==> src/rtl/dino_physics_engine.sv <==
// rtl/dino_physics_engine.sv - jump/fall/land physics for a side-scrolling dino sprite
module dino_physics_engine #(
  parameter int XW        = 11,
  parameter int VW        = 7,
  parameter int V_JUMP    = 32,
  parameter int G         = 4,
  parameter int G_FAST    = 12,
  parameter int V_CUT     = 8,
  parameter int V_MAXFALL = 40,
  parameter int X_DEFAULT = 50,
  parameter int Y_RESET   = 400
) (
  input  logic          FrameClk,
  input  logic          rst,
  input  logic          tick,
  input  logic          jump,
  input  logic          duck,
  input  logic          dead,
  input  logic [XW-1:0] GroundY,
  output logic [XW-1:0] Dino_X,
  output logic [XW-1:0] Dino_Y,
  output logic [VW-1:0] velocity,
  output logic [1:0]    state,
  output logic          landed
);

  typedef enum logic [1:0] {
    GROUND = 2'b00,
    RISE   = 2'b01,
    FALL   = 2'b10,
    DEAD   = 2'b11
  } state_t;

  // Constants pre-sized so every arithmetic path stays in a fixed signed width.
  localparam logic signed [VW-1:0] VJ_N   = VW'(V_JUMP);
  localparam logic signed [VW:0]   VCUT_W = (VW+1)'(V_CUT);
  localparam logic signed [VW:0]   G_W    = (VW+1)'(G);
  localparam logic signed [VW:0]   GF_W   = (VW+1)'(G_FAST);
  localparam logic signed [VW:0]   VMIN_W = -((VW+1)'(V_MAXFALL));
  localparam logic [XW-1:0]        XD     = XW'(X_DEFAULT);
  localparam logic [XW-1:0]        YR     = XW'(Y_RESET);

  state_t                state_q, state_d;
  logic [XW-1:0]         x_q, x_d;
  logic [XW-1:0]         y_q, y_d;
  logic signed [VW-1:0]  v_q, v_d;
  logic                  landed_q, landed_d;

  logic signed [XW:0]    ny;
  logic signed [XW:0]    gnd_s;
  logic signed [VW:0]    vb;
  logic signed [VW:0]    geff;
  logic signed [VW:0]    vsub;
  logic signed [VW-1:0]  vn;

  // Airborne kinematics: candidate position, capped base velocity, gravity and fall-speed clamp.
  always_comb begin
    ny    = $signed({1'b0, y_q}) - $signed({{(XW+1-VW){v_q[VW-1]}}, v_q});
    gnd_s = $signed({1'b0, GroundY});
    vb    = {v_q[VW-1], v_q};
    if ((state_q == RISE) && !jump && (vb > VCUT_W)) begin
      vb = VCUT_W;
    end
    geff = duck ? GF_W : G_W;
    vsub = vb - geff;
    vn   = (vsub < VMIN_W) ? VMIN_W[VW-1:0] : vsub[VW-1:0];
  end

  // Next-state logic: dead overrides everything; otherwise ground, takeoff or airborne update.
  always_comb begin
    state_d  = state_q;
    x_d      = x_q;
    y_d      = y_q;
    v_d      = v_q;
    landed_d = 1'b0;
    if (tick) begin
      if (dead) begin
        state_d = DEAD;
      end else begin
        case (state_q)
          GROUND: begin
            if (jump) begin
              v_d     = VJ_N;
              state_d = RISE;
            end else begin
              y_d = GroundY;
              v_d = '0;
            end
          end
          RISE, FALL: begin
            if (ny >= gnd_s) begin
              y_d      = GroundY;
              v_d      = '0;
              state_d  = GROUND;
              landed_d = 1'b1;
            end else if (ny[XW]) begin
              y_d     = '0;
              v_d     = '0;
              state_d = FALL;
            end else begin
              y_d     = ny[XW-1:0];
              v_d     = vn;
              state_d = (vn > 0) ? RISE : FALL;
            end
          end
          default: begin
          end
        endcase
      end
    end
  end

  // State and kinematic registers with asynchronous reset to the spawn point.
  always_ff @(posedge FrameClk or posedge rst) begin
    if (rst) begin
      state_q  <= GROUND;
      x_q      <= XD;
      y_q      <= YR;
      v_q      <= '0;
      landed_q <= 1'b0;
    end else begin
      state_q  <= state_d;
      x_q      <= x_d;
      y_q      <= y_d;
      v_q      <= v_d;
      landed_q <= landed_d;
    end
  end

  assign Dino_X   = x_q;
  assign Dino_Y   = y_q;
  assign velocity = v_q;
  assign state    = state_q;
  assign landed   = landed_q;

endmodule
==> config.mk <==
export PLATFORM = ihp-sg13g2
export DESIGN_NAME = dino_physics_engine
export DESIGN_NICKNAME = d
export VERILOG_FILES = /design/src/rtl/dino_physics_engine.sv
export SDC_FILE = /design/constraint.sdc
export NUM_CORES = 1
export LEC_CHECK = 0
export BUFFER_PORTS_ARGS = -buffer_cell sg13g2_buf_2
export CELL_PAD_IN_SITES_DETAIL_PLACEMENT = 1
export CELL_PAD_IN_SITES_GLOBAL_PLACEMENT = 2
export CORE_ASPECT_RATIO = 1.25
export CORE_MARGIN = 24
export CORE_UTILIZATION = 37
export DETAILED_ROUTE_END_ITERATION = 16
export PLACE_DENSITY = 0.95
export SYNTH_ARGS = -nofsm -noshare
export SYNTH_HDL_FRONTEND = slang
export SYNTH_SLANG_ARGS = --single-unit
==> constraint.sdc <==
create_clock -name FrameClk -period 4.8 [get_ports FrameClk]
set_input_delay 0.72 -clock FrameClk [delete_from_list [all_inputs] [get_ports FrameClk]]
set_output_delay 0.72 -clock FrameClk [all_outputs]
set_load 0.05 [all_outputs]
# Yosys cells after proc, flatten, opt, wreduce, memory -nomap -nowiden
# Cells that the tools add are included.
# op_classes
n_addsub,2
n_lt_le_gt_ge,4
n_eq_ne,4
muxes,21
bitwise,1
reduce_logical,10
# ops
operator,count
11-bit 2-to-1 mux,3
11-bit one-hot mux with 2 select lines,1
7-bit 2-to-1 mux,3
7-bit one-hot mux with 2 select lines,1
12-bit greater-or-equal comparator,1
12-bit by 7-bit subtractor with 12-bit output,1
2-bit 2-to-1 mux,5
8-bit by 7-bit less-than comparator with 1-bit output (second input constant),1
8-bit 2-to-1 mux,1
8-bit by 5-bit subtractor with 8-bit output,1
7-bit by 1-bit greater-than comparator with 1-bit output (second input constant),1
7-bit by 5-bit greater-than comparator with 1-bit output (second input constant),1
6-bit 2-to-1 mux,1
3-bit AND reduction,2
1-bit 2-to-1 mux,4
4-bit 2-to-1 mux,1
2-bit one-hot mux with 2 select lines,1
4-bit AND reduction,1
3-bit != test (second input constant),1
3-bit nonzero test,1
2-bit by 1-bit == test with 1-bit output (second input constant),1
2-bit == test (second input constant),1
1-bit logical AND,2
2-bit logical NOT,1
other kinds (5),5
# word_totals
regBits,21
output_inout_bits,32
word_cells,46

# Logic depth before layout (Yosys ltp)
# Gate-level depths: netlist of run 1.
# logic_depth
ltp_word,13
depth_mapped,16
depth_no_buf,11

# Worst setup path before layout of run 1
# OpenSTA, ideal clock, no wires.
# synth_timing
path_type,flip-flop to flip-flop
startpoint,reg v_q[0] (netlist: velocity[0])
endpoint,reg y_q[1] (netlist: Dino_Y[1])
arrival_time_ns,2.308
t_required_ns,4.679
path_slack_ns,2.371
path_stages_with_launch,14
n_path_buf,2
synth_period_minus_slack_ns,2.429
cell_sequence,dfrbpq_1 > nor2b_2 > a221oi_1 > o21ai_1 > o21ai_1 > buf_8 > mux2_2 > nor4_2 > o21ai_1 > a221oi_1 > o21ai_1 > buf_4 > or4_1 > nand3_1
# synth_between
elab_chain_cells,4
elab_cells_between_ends,5
# synth_lines
element,line,source
"start, declared",46,"logic signed [VW-1:0] v_q, v_d;"
"start signal, assigned",125,v_q <= v_d;
12-bit by 7-bit subtractor with 12-bit output *,58,"ny = $signed({1'b0, y_q}) - $signed({{(XW+1-VW){v_q[VW-1]}}, v_q});"
12-bit greater-or-equal comparator or 11-bit 2-to-1 mux (tied branches),"91, 96",
11-bit 2-to-1 mux *,91,if (ny >= gnd_s) begin
11-bit one-hot mux with 2 select lines *,80,case (state_q)
"end signal, assigned",124,y_q <= y_d;
"end, declared",45,"logic [XW-1:0] y_q, y_d;"
# Every way passes the cells marked *; elsewhere a longest branch is shown, timed or not.
# A chain may end at the register's enable or synchronous reset.

# Worst setup path after layout of run 1
# layout_timing
startpoint,reg v_q[1] (netlist: velocity[1])
endpoint,reg y_q[4] (netlist: Dino_Y[4])
# The elaborated chain is that of the path after synthesis.

==> flow_summary_export.csv, run 1 <==
group,metric,value,unit
clock_network,clock_tree.htree_level_count,2,
clock_network,clk_latency,0.19,ns
critical_path,crit_path_cell_trace,"nand2b_1 -> a221oi_1 -> o21ai_1 -> o21ai_1 -> buf_1 -> mux2_2 -> or3_1 -> nand3_1 -> nand3_1 -> o21ai_1 -> buf_1 -> buf_1 -> nor3_1 -> a221oi_1",
final_layout,filler_cell_count,840,
grt,grt_overflow_total,0,
sta,unrepaired_setup_endpoints_after_global_routing,"false",
final_layout,drive_above_1_share,15.2,%
final_layout,area.sequential,0.00103,mm²
pwr,power_density,298,mW/mm²
pwr,max-vdd-ir-drop,3.59,mV
synthesis,synth_top_area_share,24.9,%
critical_path,critical-path-slowest-cell,"sg13g2_a221oi_1",
pwr,power.internal,679,µW
floorplanning,die_y,166,µm
sta,finClkSkew,0.00718,ns
floorplanning,core.rowCount,30,
critical_path,arrival_worst_endpoint,3.04,ns
sta,finalCriticalPeriod,2.99,ns
synthesis,main_combinational_cell_family_by_area_after_synthesis,"simple AND/OR/NAND/NOR gates",
clock_network,setup_fix_buffers_added_after_clock_tree_synthesis,0,
synthesis,syn-instance-count,330,
route,average_via_count_per_standard_cell,6.52,
clock_network,cts_root_buf,"sg13g2_buf_4",
clock_network,clockBufferDepth,2,
pwr,netSwitchingPower,650,µW
route,ant_nets,0,
grt,grt_first_pass_wirelength,17.1,mm
synthesis,muxShareOfSynthArea,2.33,%
sta,setup_violations,0,
outcome,run_status,"complete, no violations",
sta,max_slew_margin,83.5,%
sta,fanout_violations,0,
pwr,pwr-share-comb,64.0,%
final_layout,number_of_antenna_repair_diodes,0,
pwr,sequential_power_share,29.5,%
pwr,total_power,1.33,mW
clock_network,cts_tree,"built",
synthesis,yosys_register_bits,21,
clock_network,clkSlewWorstSetupHoldPaths,0.05,ns
floorplanning,floorplan.initialDensity,38.7,%
synthesis,synthesis_warning_total,1,
final_layout,multiInputGateArea,0.00265,mm²
critical_path,crit_fanout,8,
floorplanning,core,0.0107,mm²
route,detailedRoute.firstPassIterationCount,4,
final_layout,finalCoreUtilization,41.8,%
synthesis,synthTopCellsByArea,"sg13g2_dfrbpq_1 (25%), sg13g2_o21ai_1 (8.3%), sg13g2_nand2_1 (5.3%), sg13g2_a221oi_1 (4.6%), sg13g2_xnor2_1 (4.2%)",
synthesis,post_synth_instance_area,0.00413,mm²
route,routed_wl,10.8,mm
sta,post-route-period-util,62.3,%
sta,fmax,0.335,GHz
final_layout,area_growth,7.91,%
critical_path,required,4.86,ns
sta,tightest_slew,0.413,ns
synthesis,synth_top_cell_by_area,"sg13g2_dfrbpq_1",
grt,grt_start_max_net_pins,9,
critical_path,cp-end-kind,"flip-flop",
clock_network,clock_buffers_created_by_tritoncts,5,
grt,antenna_violations_before_repair,0,
floorplanning,top_level_ports,49,
grt,first_global_vias,2487,
pwr,static-leakage-power,362,nW
route,routed_length_per_placed_instance,28.8,µm
clock_network,ctsResizeCount,0,
floorplanning,tap_cells,0,
critical_path,r2r_setup_slack,1.81,ns
placed_design,gpl.final_weighted_congestion,0.469,
run,count_of_max_cap_constraint_violations,0,
floorplanning,die_w,143,µm
sta,holdWs,0.344,ns
critical_path,critical_path.max_stage_delay,0.31,ns
pwr,power.share.clock,6.5,%
synthesis,synth_sequential_area_ratio,24.9,%
placed_design,postPlaceCellArea,0.00437,mm²
sta,hold_violations,0,
placed_design,port_bufs,37,
pwr,power.switching_fraction,48.9,%
route,drc,0,
grt,groute.usage.overall,6.32,%
route,route.vias.total,2450,
floorplanning,design.die.area,0.0237,mm²
synthesis,flip_flop_cell_with_the_highest_count_after_synthesis,"sg13g2_dfrbpq_1",
synthesis,synth_xor_area_share,6.68,%
synthesis,synth-compound-area-share,22.5,%
final_layout,design_area,0.00446,mm²
hold_path,min-delay-path-class,"flip-flop to flip-flop",
route,drt_iter0_drc,193,
synthesis,post_synth_cell_types,38,
sta,timing_max_transition_violations_final,0,
clock_network,clock_sinks,21,
clock_network,cts-hold-fix-buffers,0,
critical_path,timing.setup.critical_path_class,"flip-flop to flip-flop",
critical_path,start_kind,"flip-flop",
placed_design,detailedPlacementHpwl,8.85,mm
synthesis,synth_simple_gate_area_share,32.6,%
final_layout,net_total_in_the_final_layout,392,
sta,setup_total_negative_slack,0,ns
synthesis,avgSynthCellArea,12.5,µm²
## cell usage in the layout, fill, tap and decap left out, types with 13 or more instances in the layout
| cell | count |
|---|---|
| sg13g2_dfrbpq_1 | 21 |
| sg13g2_a21o_1 | 13 |
| sg13g2_buf_1 | 19 |
| sg13g2_nor3_1 | 16 |
| sg13g2_inv_1 | 27 |
| sg13g2_buf_2 | 37 |
| sg13g2_o21ai_1 | 38 |
| sg13g2_nor2_1 | 20 |
| sg13g2_a221oi_1 | 13 |
| sg13g2_nand2_1 | 30 |
| sg13g2_a21oi_1 | 14 |
## power by group through the flow
stage | Sequential (mW) | Clock (mW) | Combinational, mW
after global placement | 0.393 | 0 | 0.830
final | 0.392 | 0.0868 | 0.850
after floorplan | 0.454 | 0 | 0.618
after CTS | 0.393 | 0.0883 | 0.851
after global routing | 0.403 | 0.0949 | 0.941
after detailed placement | 0.396 | 0 | 0.846
## per-layer routing
layer / wire length, µm / track usage, % / share of wire (%)
Metal5: 0 / 0 / 0
Metal4: 427 / 0 / 3.9
Metal3: 4210 / 8.45 / 39
Metal2: 6200 / 17.8 / 57
## critical path, delay by kind of cell (launching register included)
family	cells	cell delay (ns)
AND/OR/NAND/NOR	5	0.51
flip-flops	1	0.23
AO/OA/AOI/OAI	5	1.28
buffers and inverters	3	0.59
multiplexers	1	0.22
## path summary, 6_finish.rpt
check	end	from	cells past startpoint
worst max-delay path	Dino_Y[4]$_DFFE_PP1P_	velocity[1]$_DFFE_PP0P_	14
worst min-delay path	Dino_Y[8]$_DFFE_PP1P_	Dino_Y[8]$_DFFE_PP1P_	1
worst max register to register	Dino_Y[4]$_DFFE_PP1P_	velocity[1]$_DFFE_PP0P_	14
worst min register to register	Dino_Y[8]$_DFFE_PP1P_	Dino_Y[8]$_DFFE_PP1P_	1
max in group asynchronous	Dino_Y[1]$_DFFE_PP0P_	rst	3
min in group asynchronous	velocity[1]$_DFFE_PP0P_	rst	2
## per-stage QoR
step | setup WS [ns] | instances
finish | 1.81 | 376
global route | 1.54 | 376
CTS | 1.84 | 376
detailed placement | 1.88 | 368
global placement | 1.99 | 368
floorplan | 2.37 | 339
## cell type report
cell class              count  share of cell area, %
multi-input cells         255                   59.4
flip-flops and latches     21                   23.1
repair buffers             56                   10.6
inverters                  25                   3.09
clock inverters             3                  0.366
clock buffers               5                   1.63
tie cells                  11                   1.79
## logic make-up after synthesis
family	count (synthesis)
simple gates	144
buf+inv	52
compound gates	87
other cells	2
mux	5
xor+xnor	19
flops	21
## cells in the mapped netlist, types with 10 or more instances
library cell and n:
sg13g2_nand3_1 12, sg13g2_a221oi_1 13, sg13g2_nor2_1 20, sg13g2_a21o_1 13
sg13g2_o21ai_1 38, sg13g2_nand2_1 30, sg13g2_and2_1 10, sg13g2_inv_1 24
sg13g2_nand2b_1 11, sg13g2_a21oi_1 14, sg13g2_dfrbpq_1 21, sg13g2_buf_1 18
sg13g2_xnor2_1 12, sg13g2_nor3_1 16
## state kept, by name, summed over array words and instances (netlist names)
register and flops:
landed 1, Dino_Y 11, velocity 7, state 2
Note: power is estimated with default switching activity, not from simulation.
==> run 2: changes to the inputs <==
Settings changed: ABC_AREA set to 1, CORE_UTILIZATION 37 to 32, PLACE_DENSITY 0.95 to 0.89.
Clock period 4.8 ns to 3.1 ns, I/O delays scaled along.
==> flow_summary_export.csv, run 2 <==
group,metric,value,unit
floorplanning,top_level_ports,49,
critical_path,arrival_worst_endpoint,2.34,ns
pwr,static-leakage-power,366,nW
route,route.metal4.wl,80,µm
route,average_via_count_per_standard_cell,5.56,
critical_path,timing.setup.critical_path_class,"flip-flop to flip-flop",
sta,setup_violations,0,
final_layout,mostFrequentLayoutCell,"sg13g2_nand2_1",
floorplanning,tap_cells,0,
floorplanning,die_y,163,µm
synthesis,ys_top_cells_by_count,"sg13g2_nand2_1 (58), sg13g2_nor2_1 (31), sg13g2_inv_1 (30), sg13g2_a21oi_1 (25), sg13g2_dfrbpq_1 (21)",
synthesis,synth_sequential_area_ratio,30.4,%
synthesis,yosys_register_bits,21,
synthesis,post_synth_cell_types,31,
clock_network,clock_buffers_created_by_tritoncts,5,
clock_network,clock_tree.htree_level_count,2,
route,drc,0,
final_layout,drive_above_1_share,17.7,%
synthesis,syn-instance-count,292,
critical_path,crit_top_cell,"sg13g2_nand2_2",
critical_path,crit_fanout,8,
route,metal2Wirelength,4.94,mm
pwr,max-vdd-ir-drop,3.79,mV
grt,grt_start_max_net_pins,9,
floorplanning,design.die.area,0.0228,mm²
final_layout,design_area,0.00380,mm²
sta,unrepaired_setup_endpoints_after_global_routing,"false",
clock_network,clkSlewWorstSetupHoldPaths,0.05,ns
sta,post-route-period-util,73.2,%
clock_network,setup_fix_buffers_added_after_clock_tree_synthesis,0,
final_layout,net_total_in_the_final_layout,355,
route,ant_nets,0,
synthesis,synthTopCellsByArea,"sg13g2_dfrbpq_1 (30%), sg13g2_nand2_1 (12%), sg13g2_a21oi_1 (6.7%), sg13g2_nor2_1 (6.7%), sg13g2_inv_1 (4.8%)",
sta,tightest_slew,0.288,ns
sta,setup_total_negative_slack,0,ns
sta,fmax,0.440,GHz
final_layout,area_growth,12.3,%
clock_network,cts_tree,"built",
final_layout,largest_register_ff_count,11,
grt,grt_overflow_total,0,
synthesis,synth_top_cell_by_area,"sg13g2_dfrbpq_1",
critical_path,critical-path-slowest-cell,"sg13g2_dfrbpq_1",
critical_path,crit_path_cell_trace,"xnor2_1 -> nand2_1 -> nand2_2 -> nand2_2 -> nand2_2 -> nand3_1 -> nand2_1 -> nand3_1 -> nand2_2 -> nand3_1 -> nand2_1 -> nand2_2 -> nand2_1 -> a21oi_1 -> nor2b_2 -> nor3_2 -> buf_1 -> nand2b_1 -> a21oi_1",
clock_network,ctsResizeCount,0,
final_layout,number_of_antenna_repair_diodes,0,
synthesis,synthesis_warning_total,1,
synthesis,post_synth_instance_area,0.00338,mm²
sta,hold_violations,0,
clock_network,clk_latency,0.19,ns
clock_network,cts_root_buf,"sg13g2_buf_4",
route,route.vias.total,1886,
floorplanning,die_w,140,µm
floorplanning,core.rowCount,29,
grt,grt_first_pass_wirelength,13.2,mm
pwr,power_density,489,mW/mm²
route,routed_wl,8.47,mm
synthesis,synth_top_area_share,30.4,%
sta,max_slew_margin,88.5,%
sta,fanout_violations,0,
grt,first_global_vias,2007,
floorplanning,floorplan.initialDensity,33.7,%
placed_design,gpl.final_weighted_congestion,0.501,
final_layout,mostFrequentLayoutCells,"sg13g2_nand2_1 (58), sg13g2_buf_2 (37), sg13g2_inv_1 (33)",
clock_network,cts-hold-fix-buffers,0,
placed_design,port_bufs,37,
route,detailed_routed_wire_length_on_metal3,3.45,mm
placed_design,detailedPlacementHpwl,7.13,mm
critical_path,start_kind,"flip-flop",
critical_path,cp-end-kind,"flip-flop",
clock_network,clockBufferDepth,2,
final_layout,filler_cell_count,818,
clock_network,clock_sinks,21,
hold_path,min-delay-path-class,"flip-flop to flip-flop",
outcome,run_status,"complete, no violations",
floorplanning,core,0.0101,mm²
placed_design,postPlaceCellArea,0.00371,mm²
route,routed_length_per_placed_instance,25.0,µm
run,count_of_max_cap_constraint_violations,0,
critical_path,required,3.17,ns
sta,finalCriticalPeriod,2.27,ns
route,top_layer_used,"Metal4",
sta,timing_max_transition_violations_final,0,
grt,groute.usage.overall,5.21,%
sta,finClkSkew,0.00366,ns
grt,antenna_violations_before_repair,0,
route,detailedRoute.firstPassIterationCount,4,
route,drt_iter0_drc,109,
synthesis,flip_flop_cell_with_the_highest_count_after_synthesis,"sg13g2_dfrbpq_1",
synthesis,avgSynthCellArea,11.6,µm²
synthesis,yosysMostFrequentCell,"sg13g2_nand2_1",
critical_path,critical_path.max_stage_delay,0.27,ns
==> run 2: cell types whose count changed after synthesis, sizes merged, moves of 10 or more <==
cell / before / now
or2: 11 / 1
o21ai: 38 / 17
a221oi: 13 / 0
a21o: 13 / 0
nand2: 30 / 63
buf: 27 / 15
nor2: 20 / 35
nor3: 16 / 6
==> run 2: where the power goes <==
group	internal (mW)	total, mW	switching (mW)
clock	0.0625	0.130	0.0670
combinational	0.398	1.13	0.729
sequential	0.508	0.601	0.0932
==> run 2: critical path: cells and delay by family (launching register included) <==
| family | cells | cell delay (ns) |
|---|---|---|
| xor+xnor | 1 | 0.17 |
| buf+inv | 1 | 0.22 |
| flops | 1 | 0.27 |
| compound gates | 2 | 0.16 |
| simple gates | 15 | 1.32 |
==> run 2: layout make-up <==
type | instances | area [µm²] | area share, %
multi-input combinational | 220 | 2010 | 52.8
timing repair buffer | 45 | 394 | 10.4
clock inverter | 3 | 16.3 | 0.430
clock buffer | 5 | 72.6 | 1.91
sequential | 21 | 1030 | 27.1
inverter | 34 | 200 | 5.26
tie | 11 | 79.8 | 2.10
==> run 2: path summary, 6_finish.rpt <==
check / cells past startpoint / slack, ns / end / from
worst min register to register: 2 / 0.32 / Dino_Y[7]$_DFFE_PP1P_ / Dino_Y[7]$_DFFE_PP1P_
max in group asynchronous: 4 / 1.86 / velocity[4]$_DFFE_PP0P_ / rst
worst max-delay path: 19 / 0.83 / Dino_Y[3]$_DFFE_PP0P_ / velocity[2]$_DFFE_PP0P_
worst max register to register: 19 / 0.83 / Dino_Y[3]$_DFFE_PP0P_ / velocity[2]$_DFFE_PP0P_
min in group asynchronous: 2 / 0.71 / landed$_DFF_PP0_ / rst
worst min-delay path: 2 / 0.32 / Dino_Y[7]$_DFFE_PP1P_ / Dino_Y[7]$_DFFE_PP1P_
==> run 2: cells by family (layout without fill, tap and decap cells) <==
logic type | Yosys count | in the layout | synth area share, %
XOR/XNOR | 15 | 15 | 6.44
AO/OA/AOI/OAI | 44 | 44 | 11.9
other | 2 | 11 | 0.429
flip-flops | 21 | 21 | 30.4
buffers and inverters | 49 | 87 | 9.82
AND/OR/NAND/NOR | 161 | 161 | 41.0
==> run 2: metal layers <==
| metal | up-vias | track usage, % |
|---|---|---|
| Metal1 | 1024 | - |
| Metal2 | 852 | 14.5 |
| Metal3 | 10 | 7.26 |
| Metal4 | 0 | 0 |
| Metal5 | - | 0 |
==> run 2: through the flow <==
step	util [%]	hold WS [ns]	total power, mW	cells	setup WS [ns]
after floorplan	-	0.286	1.47	301	1.15
after global routing	37.8	0.346	2.03	339	0.578
after CTS	37.8	0.328	1.88	339	0.804
after global placement	36.9	0.299	1.72	331	0.897
final	37.8	0.321	1.86	339	0.830
after detailed placement	36.9	0.313	1.74	331	0.827
==> run 3: changes to the inputs <==
Clock period 3.1 ns to 2.3 ns, I/O delays scaled along.
==> flow_summary_export.csv, run 3 (synthesis results as in run 2) <==
group,metric,value,unit
floorplanning,design.die.area,0.0228,mm²
critical_path,critical_path.max_stage_delay,0.23,ns
grt,groute.usage.overall,5.24,%
sta,finalCriticalPeriod,2.12,ns
pwr,power_density,666,mW/mm²
final_layout,largest_register_ff_count,11,
critical_path,cp-end-kind,"flip-flop",
sta,holdWs,0.325,ns
final_layout,area.sequential,0.00104,mm²
clock_network,cts_tree,"built",
route,drt_iter0_drc,89,
floorplanning,die_y,163,µm
critical_path,crit_fanout,7,
floorplanning,top_level_ports,49,
route,average_via_count_per_standard_cell,5.61,
sta,max_slew_margin,88.3,%
sta,fmax,0.471,GHz
route,ant_nets,0,
hold_path,min-delay-path-class,"flip-flop to flip-flop",
final_layout,area_growth,14.5,%
final_layout,layout.cells.non_filler,345,
sta,tightest_slew,0.295,ns
grt,grt_start_max_net_pins,9,
route,routed_wl,8.68,mm
sta,post-route-period-util,92.2,%
clock_network,clk_latency,0.20,ns
final_layout,number_of_antenna_repair_diodes,0,
pwr,max-vdd-ir-drop,3.07,mV
grt,antenna_violations_before_repair,0,
sta,setup_violations,0,
critical_path,arrival_worst_endpoint,2.19,ns
final_layout,mostFrequentLayoutCells,"sg13g2_nand2_1 (58), sg13g2_buf_2 (38), sg13g2_inv_1 (33)",
floorplanning,floorplan.initialDensity,33.7,%
route,detailedRoute.firstPassIterationCount,4,
clock_network,clock_sinks,21,
grt,first_global_vias,1994,
clock_network,clockBufferDepth,2,
floorplanning,die_w,140,µm
route,route.vias.total,1936,
placed_design,detailedPlacementHpwl,7.19,mm
critical_path,critical-path-slowest-cell,"sg13g2_dfrbpq_2",
route,routed_length_per_placed_instance,25.1,µm
final_layout,net_total_in_the_final_layout,361,
final_layout,filler_cell_count,803,
critical_path,required,2.37,ns
placed_design,port_bufs,37,
clock_network,clock_buffers_created_by_tritoncts,5,
critical_path,start_kind,"flip-flop",
final_layout,multiInputGateArea,0.00201,mm²
floorplanning,tap_cells,0,
grt,grt_overflow_total,0,
floorplanning,core,0.0101,mm²
sta,hold_violations,0,
critical_path,timing.setup.critical_path_class,"flip-flop to flip-flop",
run,count_of_max_cap_constraint_violations,0,
sta,setup_total_negative_slack,0,ns
critical_path,crit_path_cell_trace,"inv_2 -> nor2_1 -> o21ai_1 -> nand2_1 -> nand2_2 -> nand2_2 -> nand2_2 -> nand3_1 -> nand2_1 -> nand3_1 -> nand2_2 -> nand3_1 -> nand3_1 -> nand2_1 -> a21oi_1 -> nor2b_2 -> nor2_2 -> inv_2 -> buf_8 -> a21oi_1 -> a21oi_1",
sta,fanout_violations,0,
floorplanning,core.rowCount,29,
final_layout,drive_above_1_share,19.4,%
grt,grt_first_pass_wirelength,13.4,mm
route,drc,0,
sta,timing_max_transition_violations_final,0,
clock_network,clkSlewWorstSetupHoldPaths,0.05,ns
outcome,run_status,"complete, no violations",
clock_network,clock_tree.htree_level_count,2,
clock_network,cts_root_buf,"sg13g2_buf_4",
placed_design,gpl.final_weighted_congestion,0.502,
final_layout,mostFrequentLayoutCell,"sg13g2_nand2_1",
pwr,static-leakage-power,362,nW
sta,finClkSkew,0.00781,ns
placed_design,placed_cells,335,
==> run 3: changes by cell type in the layout (fill, tap and decap cells not counted), sizes merged <==
cell,previous run,this run
buf,50,56
==> run 3: path summary, 6_finish.rpt <==
check,startpoint,endpoint,slack [ns],cells past startpoint
worst max-delay path,velocity[1]$_DFFE_PP0P_,Dino_Y[0]$_DFFE_PP0P_,0.18,21
worst min-delay path,Dino_Y[8]$_DFFE_PP1P_,Dino_Y[8]$_DFFE_PP1P_,0.33,2
worst max register to register,velocity[1]$_DFFE_PP0P_,Dino_Y[0]$_DFFE_PP0P_,0.18,21
worst min register to register,Dino_Y[8]$_DFFE_PP1P_,Dino_Y[8]$_DFFE_PP1P_,0.33,2
max in group asynchronous,rst,velocity[3]$_DFFE_PP0P_,1.36,4
min in group asynchronous,rst,velocity[0]$_DFFE_PP0P_,0.44,2
==> run 3: critical path, delay by kind of cell (launching register included) <==
family                 cells  cell delay, ns
and+or+nand+nor           14            1.17
AOI/OAI and AO/OA          4            0.33
buffers and inverters      3            0.25
DFF                        1            0.23
==> run 3: layout make-up <==
class / instances / share of cell area [%]
tie: 11 / 2.06
sequential: 21 / 26.7
timing repair buffer: 51 / 11.8
inverter: 34 / 5.15
clock buffer: 5 / 1.87
clock inverter: 3 / 0.422
multi-input combinational: 220 / 52.0
==> run 3: layer usage <==
layer	wire [µm]	global-route usage, %
Metal3	3530	7.49
Metal4	58	0
Metal2	5080	14.3
Metal5	0	0
==> run 3: per-stage QoR <==
stage	worst slack [ns]	instance area, µm²	utilization (%)	total power, mW
3_3_place_gp	0.168	3740	37.2	2.33
5_1_grt	-0.0309	3870	38.5	2.79
4_1_cts	0.0755	3830	38.1	2.55
2_1_floorplan	0.350	3450	-	1.98
6_report	0.179	3870	38.5	2.58
3_5_place_dp	0.104	3740	37.2	2.37
==> run 3: power by group <==
group / switching (mW) / total (mW) / internal, mW
combinational: 1.00 / 1.58 / 0.577
sequential: 0.129 / 0.818 / 0.689
clock: 0.0965 / 0.181 / 0.0843
total: 1.23 / 2.58 / 1.35
==> run 3: what timing repair did <==
item,in CTS,in global routing
setup endpoints to repair,0,12
setup buffers,0,2
gates resized for setup,0,8
hold buffers,0,0
